[config.mk]
export PLATFORM = ihp-sg13g2
export DESIGN_NAME = lane_deskew
export DESIGN_NICKNAME = d
export VERILOG_FILES = /design/src/rtl/lane_deskew.sv
export SDC_FILE = /design/constraint.sdc
export NUM_CORES = 1
export LEC_CHECK = 0
export BUFFER_PORTS_ARGS = -buffer_cell sg13g2_buf_2
export CAP_MARGIN = 40
export CORE_ASPECT_RATIO = 0.7
export CORE_MARGIN = 17
export CORE_UTILIZATION = 25
export DETAILED_ROUTE_END_ITERATION = 8
export PLACE_DENSITY = 0.37
export SETUP_SLACK_MARGIN = 0.05
export SYNTH_ARGS = -nofsm -noshare
export SYNTH_HDL_FRONTEND = slang
export SYNTH_SLANG_ARGS = --single-unit
[constraint.sdc]
create_clock -name CLK -period 18.9 [get_ports CLK]
set_input_delay 3.78 -clock CLK [delete_from_list [all_inputs] [get_ports CLK]]
set_output_delay 3.78 -clock CLK [all_outputs]
set_load 0.03 [all_outputs]
[src/rtl/lane_deskew.sv]
// rtl/lane_deskew.sv - four-lane COM-locked receive deskew with per-lane FIFOs
// Releases one byte per lane only when every lane has data; reports skew and misalignment.
module lane_deskew #(
    parameter int         DEPTH = 8,
    parameter logic [7:0] COM   = 8'hBC,
    parameter int         SKW_W = 4
) (
    input  logic             CLK,
    input  logic             RESET,
    input  logic [3:0]       lane_valid,
    input  logic [7:0]       lane0_data,
    input  logic [7:0]       lane1_data,
    input  logic [7:0]       lane2_data,
    input  logic [7:0]       lane3_data,
    output logic             out_valid,
    output logic [7:0]       out0,
    output logic [7:0]       out1,
    output logic [7:0]       out2,
    output logic [7:0]       out3,
    output logic             aligned,
    output logic             skew_err,
    output logic [SKW_W-1:0] skew
);
    localparam int             PW   = (DEPTH > 1) ? $clog2(DEPTH) : 1;
    localparam int             CW   = $clog2(DEPTH + 1);
    localparam logic [PW-1:0]  LAST = PW'(DEPTH - 1);
    localparam logic [CW-1:0]  FULL = CW'(DEPTH);

    typedef enum logic [1:0] {SEARCH = 2'd0, PARTIAL = 2'd1, ALIGNED = 2'd2} state_t;
    state_t state_q, state_d;

    logic [7:0]       mem_q [4][DEPTH];
    logic [7:0]       mem_d [4][DEPTH];
    logic [PW-1:0]    wp_q [4];
    logic [PW-1:0]    wp_d [4];
    logic [PW-1:0]    rp_q [4];
    logic [PW-1:0]    rp_d [4];
    logic [CW-1:0]    cnt_q [4];
    logic [CW-1:0]    cnt_d [4];
    logic [3:0]       locked_q, locked_d;
    logic [SKW_W-1:0] scnt_q, scnt_d, skew_q, skew_d, scnt_inc;
    logic             out_valid_q, out_valid_d, skew_err_q, skew_err_d;
    logic [7:0]       out_q [4];
    logic [7:0]       out_d [4];

    logic [7:0]       din [4];
    logic [7:0]       rd_byte [4];
    logic [3:0]       wr, is_com;
    logic             pop, ovf, align_loss, flush;

    assign din[0] = lane0_data;
    assign din[1] = lane1_data;
    assign din[2] = lane2_data;
    assign din[3] = lane3_data;

    // Pop and overflow decisions use only registered counts.
    always_comb begin
        pop = 1'b1;
        ovf = 1'b0;
        for (int i = 0; i < 4; i++) begin
            wr[i]      = lane_valid[i] && (locked_q[i] || din[i] == COM);
            rd_byte[i] = mem_q[i][rp_q[i]];
            is_com[i]  = (rd_byte[i] == COM);
            if (cnt_q[i] == '0) pop = 1'b0;
        end
        for (int i = 0; i < 4; i++) begin
            if (wr[i] && cnt_q[i] == FULL && !pop) ovf = 1'b1;
        end
        align_loss = (state_q == ALIGNED) && pop && (|is_com) && !(&is_com);
        flush      = ovf || align_loss;
    end

    always_comb begin
        mem_d       = mem_q;
        wp_d        = wp_q;
        rp_d        = rp_q;
        cnt_d       = cnt_q;
        locked_d    = locked_q;
        out_d       = out_q;
        out_valid_d = 1'b0;
        skew_err_d  = flush;
        scnt_d      = scnt_q;
        skew_d      = skew_q;
        scnt_inc    = (scnt_q == '1) ? scnt_q : scnt_q + SKW_W'(1);
        if (flush) begin
            locked_d = '0;
            for (int i = 0; i < 4; i++) begin
                wp_d[i]  = '0;
                rp_d[i]  = '0;
                cnt_d[i] = '0;
            end
        end else begin
            for (int i = 0; i < 4; i++) begin
                if (wr[i]) begin
                    mem_d[i][wp_q[i]] = din[i];
                    wp_d[i]           = (wp_q[i] == LAST) ? '0 : wp_q[i] + PW'(1);
                    locked_d[i]       = 1'b1;
                end
                if (pop) rp_d[i] = (rp_q[i] == LAST) ? '0 : rp_q[i] + PW'(1);
                cnt_d[i] = cnt_q[i] + CW'(wr[i]) - CW'(pop);
            end
            if (pop) begin
                out_valid_d = 1'b1;
                out_d       = rd_byte;
            end
            // Skew counts edges from the first lane lock to the last one.
            if (state_q == SEARCH && |locked_d) begin
                scnt_d = '0;
                if (&locked_d) skew_d = '0;
            end else if (state_q == PARTIAL && !(&locked_q)) begin
                scnt_d = scnt_inc;
                if (&locked_d) skew_d = scnt_inc;
            end
        end
    end

    always_comb begin
        state_d = state_q;
        case (state_q)
            SEARCH:  if (|locked_d) state_d = PARTIAL;
            PARTIAL: if (pop) state_d = ALIGNED;
            default: state_d = state_q;
        endcase
        if (flush) state_d = SEARCH;
    end

    always_ff @(posedge CLK or posedge RESET) begin
        if (RESET) begin
            state_q     <= SEARCH;
            locked_q    <= '0;
            scnt_q      <= '0;
            skew_q      <= '0;
            out_valid_q <= 1'b0;
            skew_err_q  <= 1'b0;
            for (int i = 0; i < 4; i++) begin
                wp_q[i]  <= '0;
                rp_q[i]  <= '0;
                cnt_q[i] <= '0;
                out_q[i] <= '0;
                for (int j = 0; j < DEPTH; j++) mem_q[i][j] <= '0;
            end
        end else begin
            state_q     <= state_d;
            locked_q    <= locked_d;
            scnt_q      <= scnt_d;
            skew_q      <= skew_d;
            out_valid_q <= out_valid_d;
            skew_err_q  <= skew_err_d;
            wp_q        <= wp_d;
            rp_q        <= rp_d;
            cnt_q       <= cnt_d;
            out_q       <= out_d;
            mem_q       <= mem_d;
        end
    end

    always_comb begin
        aligned   = (state_q == ALIGNED);
        out_valid = out_valid_q;
        skew_err  = skew_err_q;
        skew      = skew_q;
        out0      = out_q[0];
        out1      = out_q[1];
        out2      = out_q[2];
        out3      = out_q[3];
    end
endmodule

==> results of run 1 <==
-- state kept, by name, indices dropped and copies added, names as in the netlist --
name	count
mem_q	256
cnt_q	16
rp_q	12
wp_q	12
out0	8
out1	8
out2	8
out3	8
locked_q	4
scnt_q	4
skew	4
state_q	2
out_valid	1
skew_err	1
-- Yosys cell counts (4+ instances only) --
| library cell | number |
|---|---|
| dfrbpq_1 | 344 |
| mux2_1 | 323 |
| mux4_1 | 65 |
| nor2_1 | 64 |
| buf_2 | 34 |
| buf_1 | 32 |
| buf_8 | 32 |
| nor4_1 | 31 |
| xnor2_1 | 29 |
| inv_1 | 26 |
| buf_4 | 25 |
| nand2b_1 | 25 |
| a21oi_1 | 22 |
| nand2_1 | 22 |
| nand3_1 | 18 |
| o21ai_1 | 14 |
| xor2_1 | 14 |
| nand4_1 | 13 |
| nand3b_1 | 12 |
| nor3_1 | 11 |
| nor4_2 | 11 |
| or4_1 | 9 |
| buf_16 | 8 |
| nor2b_1 | 8 |
| and2_1 | 7 |
| or2_1 | 6 |
| nor3_2 | 5 |
| a21o_1 | 4 |
| a22oi_1 | 4 |
-- metal layers --
layer   global-route usage  wire length, microns
Metal3               0.102                 32100
Metal4                   0                   277
Metal5                   0                     0
Metal2               0.115                 29700
-- power by group through the flow --
stage | logic (mW) | clock network (mW) | registers, mW
2_1_floorplan | 0.517 | 0 | 1.33
3_3_place_gp | 0.606 | 0 | 1.33
3_5_place_dp | 0.606 | 0 | 1.33
4_1_cts | 0.607 | 0.680 | 1.32
5_1_grt | 0.647 | 0.709 | 1.34
6_report | 0.595 | 0.675 | 1.32
-- per-stage QoR --
stage	setup WS (ns)	cell area [sq um]	hold slack (ns)
finish	12.85	33200	0.313
global route	12.68	33200	0.322
CTS	12.86	33200	0.317
detailed placement	12.51	30600	0.309
global placement	12.59	30600	0.308
floorplan	9.12	31000	0.291
-- cell families (layout without fill, tap and decap cells) --
logic type / Yosys count / count (layout) / share of synthesized area
AOI/OAI and AO/OA: 48 / 48 / 0.0155
and+or+nand+nor: 249 / 249 / 0.0803
xor gates and xnor gates: 43 / 43 / 0.0202
muxes: 389 / 389 / 0.270
DFF: 344 / 344 / 0.544
buffers and inverters: 158 / 297 / 0.0701
-- critical path: stages --
cell     delay (ns)
buf_2          0.08
nand4_1        0.28
or4_1          0.25
a21oi_1        0.29
a22oi_1        0.13
a21oi_1        0.33
buf_1          0.26
buf_1          0.22
or4_1          0.37
mux2_1         0.23
-- worst max-delay path by stage --
stage                  startpoint          to  slack (ns)  cells after the start
detailed placement  lane3_data[7]  mem_q[100]       12.51                     10
global placement    lane3_data[2]   mem_q[85]       12.59                     10
floorplan                   RESET    cnt_q[0]        9.12                      1
finish              lane1_data[3]   mem_q[97]       12.85                     10
global route        lane1_data[3]     rp_q[2]       12.68                     12
CTS                 lane1_data[3]   mem_q[96]       12.86                     10
-- cell type report --
class                           instances  share of cell area
Timing Repair Buffer                  213              0.0507
Sequential cell                       344               0.507
Multi-Input combinational cell        729               0.360
Inverter                               27             0.00448
Clock buffer                           57              0.0778
==> flow_metrics.py, run 1 <==
metrics = {
    "clock_network": {
        "ctsLongestPathBuffers": 3,
        "cts_tree": "built",
        "cts-root-buf": "buf_16",
        "h-tree-depth": 3,
        "clock_sinks": 344,
        "cts_repair_resize_count": 0,
        "hold_buffers": 0,
        "postCtsSetupBuffers": 0,
        "numCtsBuffers": 52,
        "clk_pin_slew_ns": 0.02,
        "clkLatencyLatePin_ns": 0.29,
    },
    "global_route": {
        "grt-ovfl-total": 0,
        "antenna_found_initial": 0,
        "grt_pass1_vias": 11100,
        "grt_pass1_wl_microns": 91300,
        "grt.total_usage": 0.0541,
        "grt_max_degree": 9,
    },
    "finish": {
        "layout_common_cells": "dfrbpq_1 (344), mux2_1 (323), buf_1 (137), buf_2 (76), mux4_1 (65)",
        "final_nets": 1405,
        "multi_input_area_sq_um": 11900,
        "seq_area_sq_um": 16900,
        "final_layout_size_suffix_gt1_frac": 0.114,
        "layout_commonest_cell": "dfrbpq_1",
        "final_core_util": 0.272,
        "layoutNonFillerInstCount": 1370,
        "area_growth_pct": 7.26,
        "nFillCells": 7899,
        "n_antenna_cell": 0,
    },
    "power_and_ir_drop": {
        "p_leak_nw": 5790,
        "p_clk_frac": 0.261,
        "vdd_ir_drop_max_mv": 0.617,
        "seqPwrFrac": 0.509,
        "power_frac_comb": 0.230,
        "sw_frac_of_total": 0.219,
        "p_sw_mw": 0.567,
        "fin_total_pwr_mw": 2.59,
        "powerDensity_nw_per_um2": 77.9,
        "intPower_mw": 2.01,
    },
    "timing": {
        "fin_crit_ns": 6.05,
        "finalSetupViolations": 0,
        "post-route-period-util": 0.320,
        "drv_fanout": 0,
        "timing_hold_violations_final": 0,
        "slew_headroom": 0.650,
        "drv_slew": 0,
        "setup_tns_ns": 0,
        "clock_skew_ns": 0.00982,
        "max_freq_mhz": 165,
        "worst_pin_slew_ns": 0.878,
        "rsz0062_at_grt": "false",
    },
    "critical_path": {
        "critPathMaxFanout": 8,
        "r2r_slack_ns": 14.99,
        "critPathArrivalTime_ns": 6.22,
        "reg2reg_from": "rp_q[9]",
        "reg2reg_depth": 15,
        "worstReg2RegEnd": "rp_q[1]",
        "cp.required_ns": 19.06,
        "end_kind": "flip-flop",
        "cp-start-kind": "input port",
        "path_class": "in -> reg",
    },
    "routing": {
        "ant_nets": 0,
        "drc": 0,
        "vias_per_cell": 7.17,
        "first_pass_iters": 4,
        "vias": 9824,
        "avgRoutedWirePerCell_microns": 45.3,
        "drt_iter0_drc": 345,
        "wl_microns": 62000,
    },
    "logic_synthesis": {
        "ys.flop_type": "dfrbpq_1",
        "synth.yosys.seq_area_share": 0.544,
        "ys_warn_count": 1,
        "yosysTopAreaCell": "dfrbpq_1",
        "synth_top_area_share": 0.544,
        "ys_top_cells_by_area": "dfrbpq_1 (54%), mux2_1 (19%), mux4_1 (8.0%)",
        "synth-seq-cells": 344,
        "synth_cells": 1231,
        "syn_area_sq_um": 31000,
        "synth_area_per_cell_sq_um": 25.2,
        "ys_types": 37,
        "synth_nets": 1269,
    },
    "placed_design": {
        "dp_hpwl_microns": 44900,
        "portBuffers": 76,
        "routabilityCongestion": 0.458,
        "dpl.cell_count": 1313,
    },
    "floorplanning": {
        "core_area_sq_um": 122000,
        "fp.dieW_microns": 455,
        "dieArea_sq_um": 149000,
        "fp-row-count": 77,
        "tap_cells": 0,
        "start_util": 0.253,
        "dieHeight_microns": 328,
        "design.portCount": 77,
    },
    "worst_hold_path": {
        "min_from": "out3[0]",
        "whs_endpoint": "out3[0]",
        "worstHoldPathCells": 1,
        "hold_class": "reg -> reg",
    },
    "flow_run": {
        "cap_violations": 0,
    },
    "run_status": {
        "outcome": "finished, final reports clean",
    },
}
(Power assumes the default switching activity.)
==> run 2: changes to the inputs <==
PLACE_DENSITY = 0.38   (was 0.37)
clock period = 4.96 ns   (was 18.9 ns; I/O delays follow)
==> run 2 against run 1 <==
  * Final area hardly changed
  * Register-to-register slack worse by 13 ns
  * Utilization barely moved
  * Total power rose to 3.8 times the previous value
  * Worst hold slack improved by 0.00082 ns
  * Combinational power rose to 3.8 times the previous value
  * Critical path type is now reg -> reg
==> flow_metrics.py, run 2 (synthesized netlist as in run 1, its figures left out) <==
metrics = {
    "run_status": {
        "outcome": "finished, final reports clean",
    },
    "finish": {
        "n_antenna_cell": 0,
        "area_growth_pct": 7.34,
        "largest_register_ffs": 256,
        "regMostFlops": "mem_q",
        "layout_commonest_cell": "dfrbpq_1",
        "reg_top3": "mem_q (256), cnt_q (16)",
        "final_layout_size_suffix_gt1_frac": 0.115,
        "layout_common_cells": "dfrbpq_1 (344), mux2_1 (323), buf_1 (139), buf_2 (77), mux4_1 (65)",
        "stdcell_area_sq_um": 33200,
        "final_nets": 1408,
    },
    "clock_network": {
        "postCtsSetupBuffers": 0,
        "ctsLongestPathBuffers": 3,
        "clkLatencyLatePin_ns": 0.29,
        "cts_repair_resize_count": 0,
        "hold_buffers": 0,
        "cts-root-buf": "buf_16",
        "clock_sinks": 344,
        "numCtsBuffers": 52,
        "clk_pin_slew_ns": 0.03,
        "h-tree-depth": 3,
        "cts_tree": "built",
    },
    "worst_hold_path": {
        "hold_class": "reg -> reg",
    },
    "global_route": {
        "grt_pass1_vias": 11100,
        "grt-ovfl-total": 0,
        "antenna_found_initial": 0,
        "grt_max_degree": 9,
        "grt_pass1_wl_microns": 92300,
        "grt.total_usage": 0.0552,
    },
    "routing": {
        "metal2Wirelength_microns": 29500,
        "drt_iter0_drc": 402,
        "ant_nets": 0,
        "vias_per_cell": 7.17,
        "wl_metal3_microns": 33500,
        "drc": 0,
        "first_pass_iters": 4,
        "vias": 9847,
        "topRoutingLayerUsed": "Metal4",
        "avgRoutedWirePerCell_microns": 46.0,
        "wl_microns": 63200,
        "route.metal4.wl_microns": 149,
    },
    "critical_path": {
        "cp.required_ns": 5.12,
        "path_delay_family": "simple AND/OR/NAND/NOR gates",
        "critPathArrivalTime_ns": 3.56,
        "end_kind": "flip-flop",
        "critPathMaxFanout": 8,
        "crit_slowest_cell": "nor2_1",
        "max_stage_delay_ns": 0.82,
        "worstPathCellList": "buf_1 -> mux4_1 -> nand4_1 -> mux2_1 -> or4_1 -> nor2_2 -> a221oi_1 -> nor2_1 -> buf_1 -> mux2_1",
        "path_class": "reg -> reg",
        "crit_buf_inv": 2,
        "cp-start-kind": "flip-flop",
    },
    "timing": {
        "clock_skew_ns": 0.00765,
        "post-route-period-util": 0.684,
        "drv_fanout": 0,
        "rsz0062_at_grt": "false",
        "max_freq_mhz": 295,
        "setup_tns_ns": 0,
        "timing_hold_violations_final": 0,
        "finalSetupViolations": 0,
        "hold_slack_ns": 0.314,
        "worst_pin_slew_ns": 1.11,
        "fin_crit_ns": 3.39,
        "slew_headroom": 0.559,
        "drv_slew": 0,
    },
    "floorplanning": {
        "fp.dieW_microns": 455,
        "start_util": 0.253,
        "dieArea_sq_um": 149000,
        "core_area_sq_um": 122000,
        "tap_cells": 0,
        "dieHeight_microns": 328,
        "design.portCount": 77,
        "fp-row-count": 77,
    },
    "power_and_ir_drop": {
        "p_leak_nw": 5780,
        "vdd_ir_drop_max_mv": 4.81,
        "fin_total_pwr_mw": 9.86,
        "powerDensity_nw_per_um2": 297,
    },
    "placed_design": {
        "portBuffers": 76,
        "dpl_cell_area_sq_um": 30700,
        "dp_hpwl_microns": 45600,
        "routabilityCongestion": 0.455,
    },
    "flow_run": {
        "cap_violations": 0,
    },
}
==> run 2: routing by layer <==
metal	vias to the layer above	GRT usage
Metal1	5051	-
Metal2	4753	0.114
Metal3	43	0.106
Metal4	0	0
Metal5	-	0
==> run 2: power breakdown <==
group	switching [mW]	internal (mW)	total, mW
logic	0.956	1.33	2.28
clock network	0.878	1.67	2.55
registers	0.340	4.68	5.02
==> run 2: worst reg2reg max path: cells and delay by family (launching register included) <==
kind	cells	stage delay [ns]
and+or+nand+nor	4	1.38
AOI/OAI and AO/OA	1	0.09
DFF	1	0.26
buffers and inverters	2	0.82
muxes	3	0.71
==> run 2: final timing paths <==
check / from / endpoint / slack [ns] / cells after the start
setup reg to reg: rp_q[9] / out2[3] / 1.57 / 10
hold / removal: out3[6] / out3[6] / 0.31 / 1
setup / recovery: rp_q[9] / out2[3] / 1.57 / 10
hold reg to reg: out3[6] / out3[6] / 0.31 / 1
min in group asynchronous: RESET / skew[2] / 0.99 / 2
max in group asynchronous: RESET / mem_q[27] / 2.75 / 7
==> run 2: final cells by class <==
| type | count | area [sq um] |
|---|---|---|
| Inverter | 27 | 151 |
| Timing Repair Buffer | 216 | 1710 |
| Fill cell | 7908 | 89000 |
| Sequential cell | 344 | 16900 |
| Clock buffer | 57 | 2590 |
| Multi-Input combinational cell | 729 | 11900 |
==> run 2: metrics by stage <==
stage	instances	worst slack [ns]	utilization
6_report	1373	1.57	0.272
5_1_grt	1373	1.12	0.272
4_1_cts	1373	1.33	0.272
3_5_place_dp	1316	1.31	0.251
3_3_place_gp	1316	1.25	0.251
2_1_floorplan	1231	0.837	-
==> run 3: changes to the inputs <==
clock period = 3.1 ns   (was 4.96 ns; I/O delays follow)
==> run 3 against run 2 <==
  * Flip-flop and latch count unchanged
  * Critical path depth grew 2
  * Total power grew 60%
  * Worst setup slack lost 1.1 ns
  * Clock power rose by 60%
  * Worst hold slack about the same
  * Sequential share of layout area fell by 0.72 points
  * Die area stayed put
  * Non-clock buffer count increased by 40
  * Utilization increased by 0.39 points
  * Sequential power increased by 61%
  * Critical endpoint is now mem_q[41]
==> flow_metrics.py, run 3 (synthesized netlist as in run 1, its figures left out) <==
metrics = {
    "run_status": {
        "outcome": "finished, final reports clean",
    },
    "critical_path": {
        "critPathArrivalTime_ns": 2.85,
        "end_kind": "flip-flop",
        "cp.required_ns": 3.27,
        "critPathMaxFanout": 8,
        "cp-start-kind": "flip-flop",
        "path_class": "reg -> reg",
    },
    "finish": {
        "area_growth_pct": 8.90,
        "n_antenna_cell": 0,
        "final_nets": 1448,
        "final_layout_size_suffix_gt1_frac": 0.144,
        "reg_top3": "mem_q (256), cnt_q (16)",
        "layout_commonest_cell": "dfrbpq_1",
        "regMostFlops": "mem_q",
        "multi_input_area_sq_um": 11900,
        "seq_area_sq_um": 16900,
        "layoutNonFillerInstCount": 1413,
        "largest_register_ffs": 256,
        "layout_common_cells": "dfrbpq_1 (343), mux2_1 (323), buf_1 (135), buf_2 (113), mux4_1 (65)",
        "nFillCells": 7879,
    },
    "global_route": {
        "grt_pass1_wl_microns": 91300,
        "grt_max_degree": 9,
        "grt-ovfl-total": 0,
        "grt_pass1_vias": 11300,
        "antenna_found_initial": 0,
        "grt.total_usage": 0.0540,
    },
    "routing": {
        "avgRoutedWirePerCell_microns": 43.9,
        "ant_nets": 0,
        "vias_per_cell": 6.93,
        "drc": 0,
        "vias": 9797,
        "first_pass_iters": 4,
        "drt_iter0_drc": 347,
        "wl_microns": 62000,
    },
    "timing": {
        "drv_slew": 0,
        "worst_pin_slew_ns": 0.538,
        "finalSetupViolations": 0,
        "post-route-period-util": 0.865,
        "fin_crit_ns": 2.68,
        "rsz0062_at_grt": "false",
        "slew_headroom": 0.785,
        "timing_hold_violations_final": 0,
        "setup_tns_ns": 0,
        "clock_skew_ns": 0.00712,
        "drv_fanout": 0,
        "max_freq_mhz": 373,
    },
    "floorplanning": {
        "fp-row-count": 77,
        "core_area_sq_um": 122000,
        "design.portCount": 77,
        "fp.dieW_microns": 455,
        "dieHeight_microns": 328,
        "start_util": 0.253,
        "dieArea_sq_um": 149000,
        "tap_cells": 0,
    },
    "flow_run": {
        "cap_violations": 0,
    },
    "power_and_ir_drop": {
        "powerDensity_nw_per_um2": 468,
        "p_leak_nw": 5760,
        "vdd_ir_drop_max_mv": 8.35,
        "fin_total_pwr_mw": 15.8,
    },
    "clock_network": {
        "h-tree-depth": 3,
        "cts_tree": "built",
        "clock_sinks": 344,
        "ctsLongestPathBuffers": 3,
        "cts-root-buf": "buf_16",
        "clkLatencyLatePin_ns": 0.29,
        "numCtsBuffers": 52,
        "clk_pin_slew_ns": 0.03,
        "hold_buffers": 0,
    },
    "placed_design": {
        "portBuffers": 76,
        "dp_hpwl_microns": 44900,
        "routabilityCongestion": 0.458,
        "dpl.cell_count": 1355,
    },
    "worst_hold_path": {
        "hold_class": "reg -> reg",
    },
}
run 3: cell types whose count changed in the layout (fill, tap and decap cells not counted):
cell,previous run,this run
buf_2,77,113
inv_2,2,1
buf_4,0,1
buf_1,139,135
dfrbpq_1,344,343
inv_4,0,1
dfrbpq_2,0,1
buf_8,0,7
run 3: cell type report:
| type | instances | area share |
|---|---|---|
| Clock buffer | 57 | 0.0767 |
| Inverter | 27 | 0.00457 |
| Multi-Input combinational cell | 729 | 0.354 |
| Timing Repair Buffer | 256 | 0.0648 |
| Sequential cell | 344 | 0.500 |
run 3: per-layer routing:
metal   share of wire  wire length (microns)  global-route usage
Metal2           0.47                  29000               0.110
Metal4         0.0033                    207                   0
Metal3           0.53                  32800               0.105
Metal5              0                      0                   0
run 3: power breakdown:
group          internal [mW]  switching (mW)
clock                   2.67            1.42
sequential              7.49           0.591
combinational           2.16            1.46
run 3: final timing paths:
kind | startpoint | to | slack (ns) | cells past startpoint
setup / recovery | rp_q[5] | mem_q[41] | 0.42 | 12
hold / removal | out3[0] | out3[0] | 0.31 | 1
setup reg to reg | rp_q[5] | mem_q[41] | 0.42 | 12
hold reg to reg | out3[0] | out3[0] | 0.31 | 1
max in group asynchronous | RESET | mem_q[65] | 1.60 | 6
min in group asynchronous | RESET | scnt_q[0] | 0.59 | 2
run 3: metrics by stage:
stage | setup WS, ns | area (sq um) | util | hold slack (ns)
2_1_floorplan | 0.779 | 31000 | - | 0.291
3_3_place_gp | 0.122 | 31100 | 0.255 | 0.308
3_5_place_dp | 0.156 | 31100 | 0.255 | 0.309
4_1_cts | 0.151 | 33700 | 0.276 | 0.318
5_1_grt | 0.0646 | 33700 | 0.276 | 0.325
6_report | 0.417 | 33700 | 0.276 | 0.313
run 3: critical path, stage by stage, from the launching register on:
cell and delay, ns:
dfrbpq_1 0.28, buf_2 0.25, mux4_1 0.19, mux2_1 0.15, nor2b_1 0.11, and4_1 0.26
and3_1 0.22, a221oi_1 0.12, buf_1 0.22, buf_1 0.14, nand2b_1 0.30, buf_8 0.17
mux2_1 0.13
run 3: timing repair:
action / CTS / global route
hold endpoints to repair: 0 / 0
resized for setup: 0 / 2
setup endpoints to repair: 0 / 67
setup buffers: 0 / 1
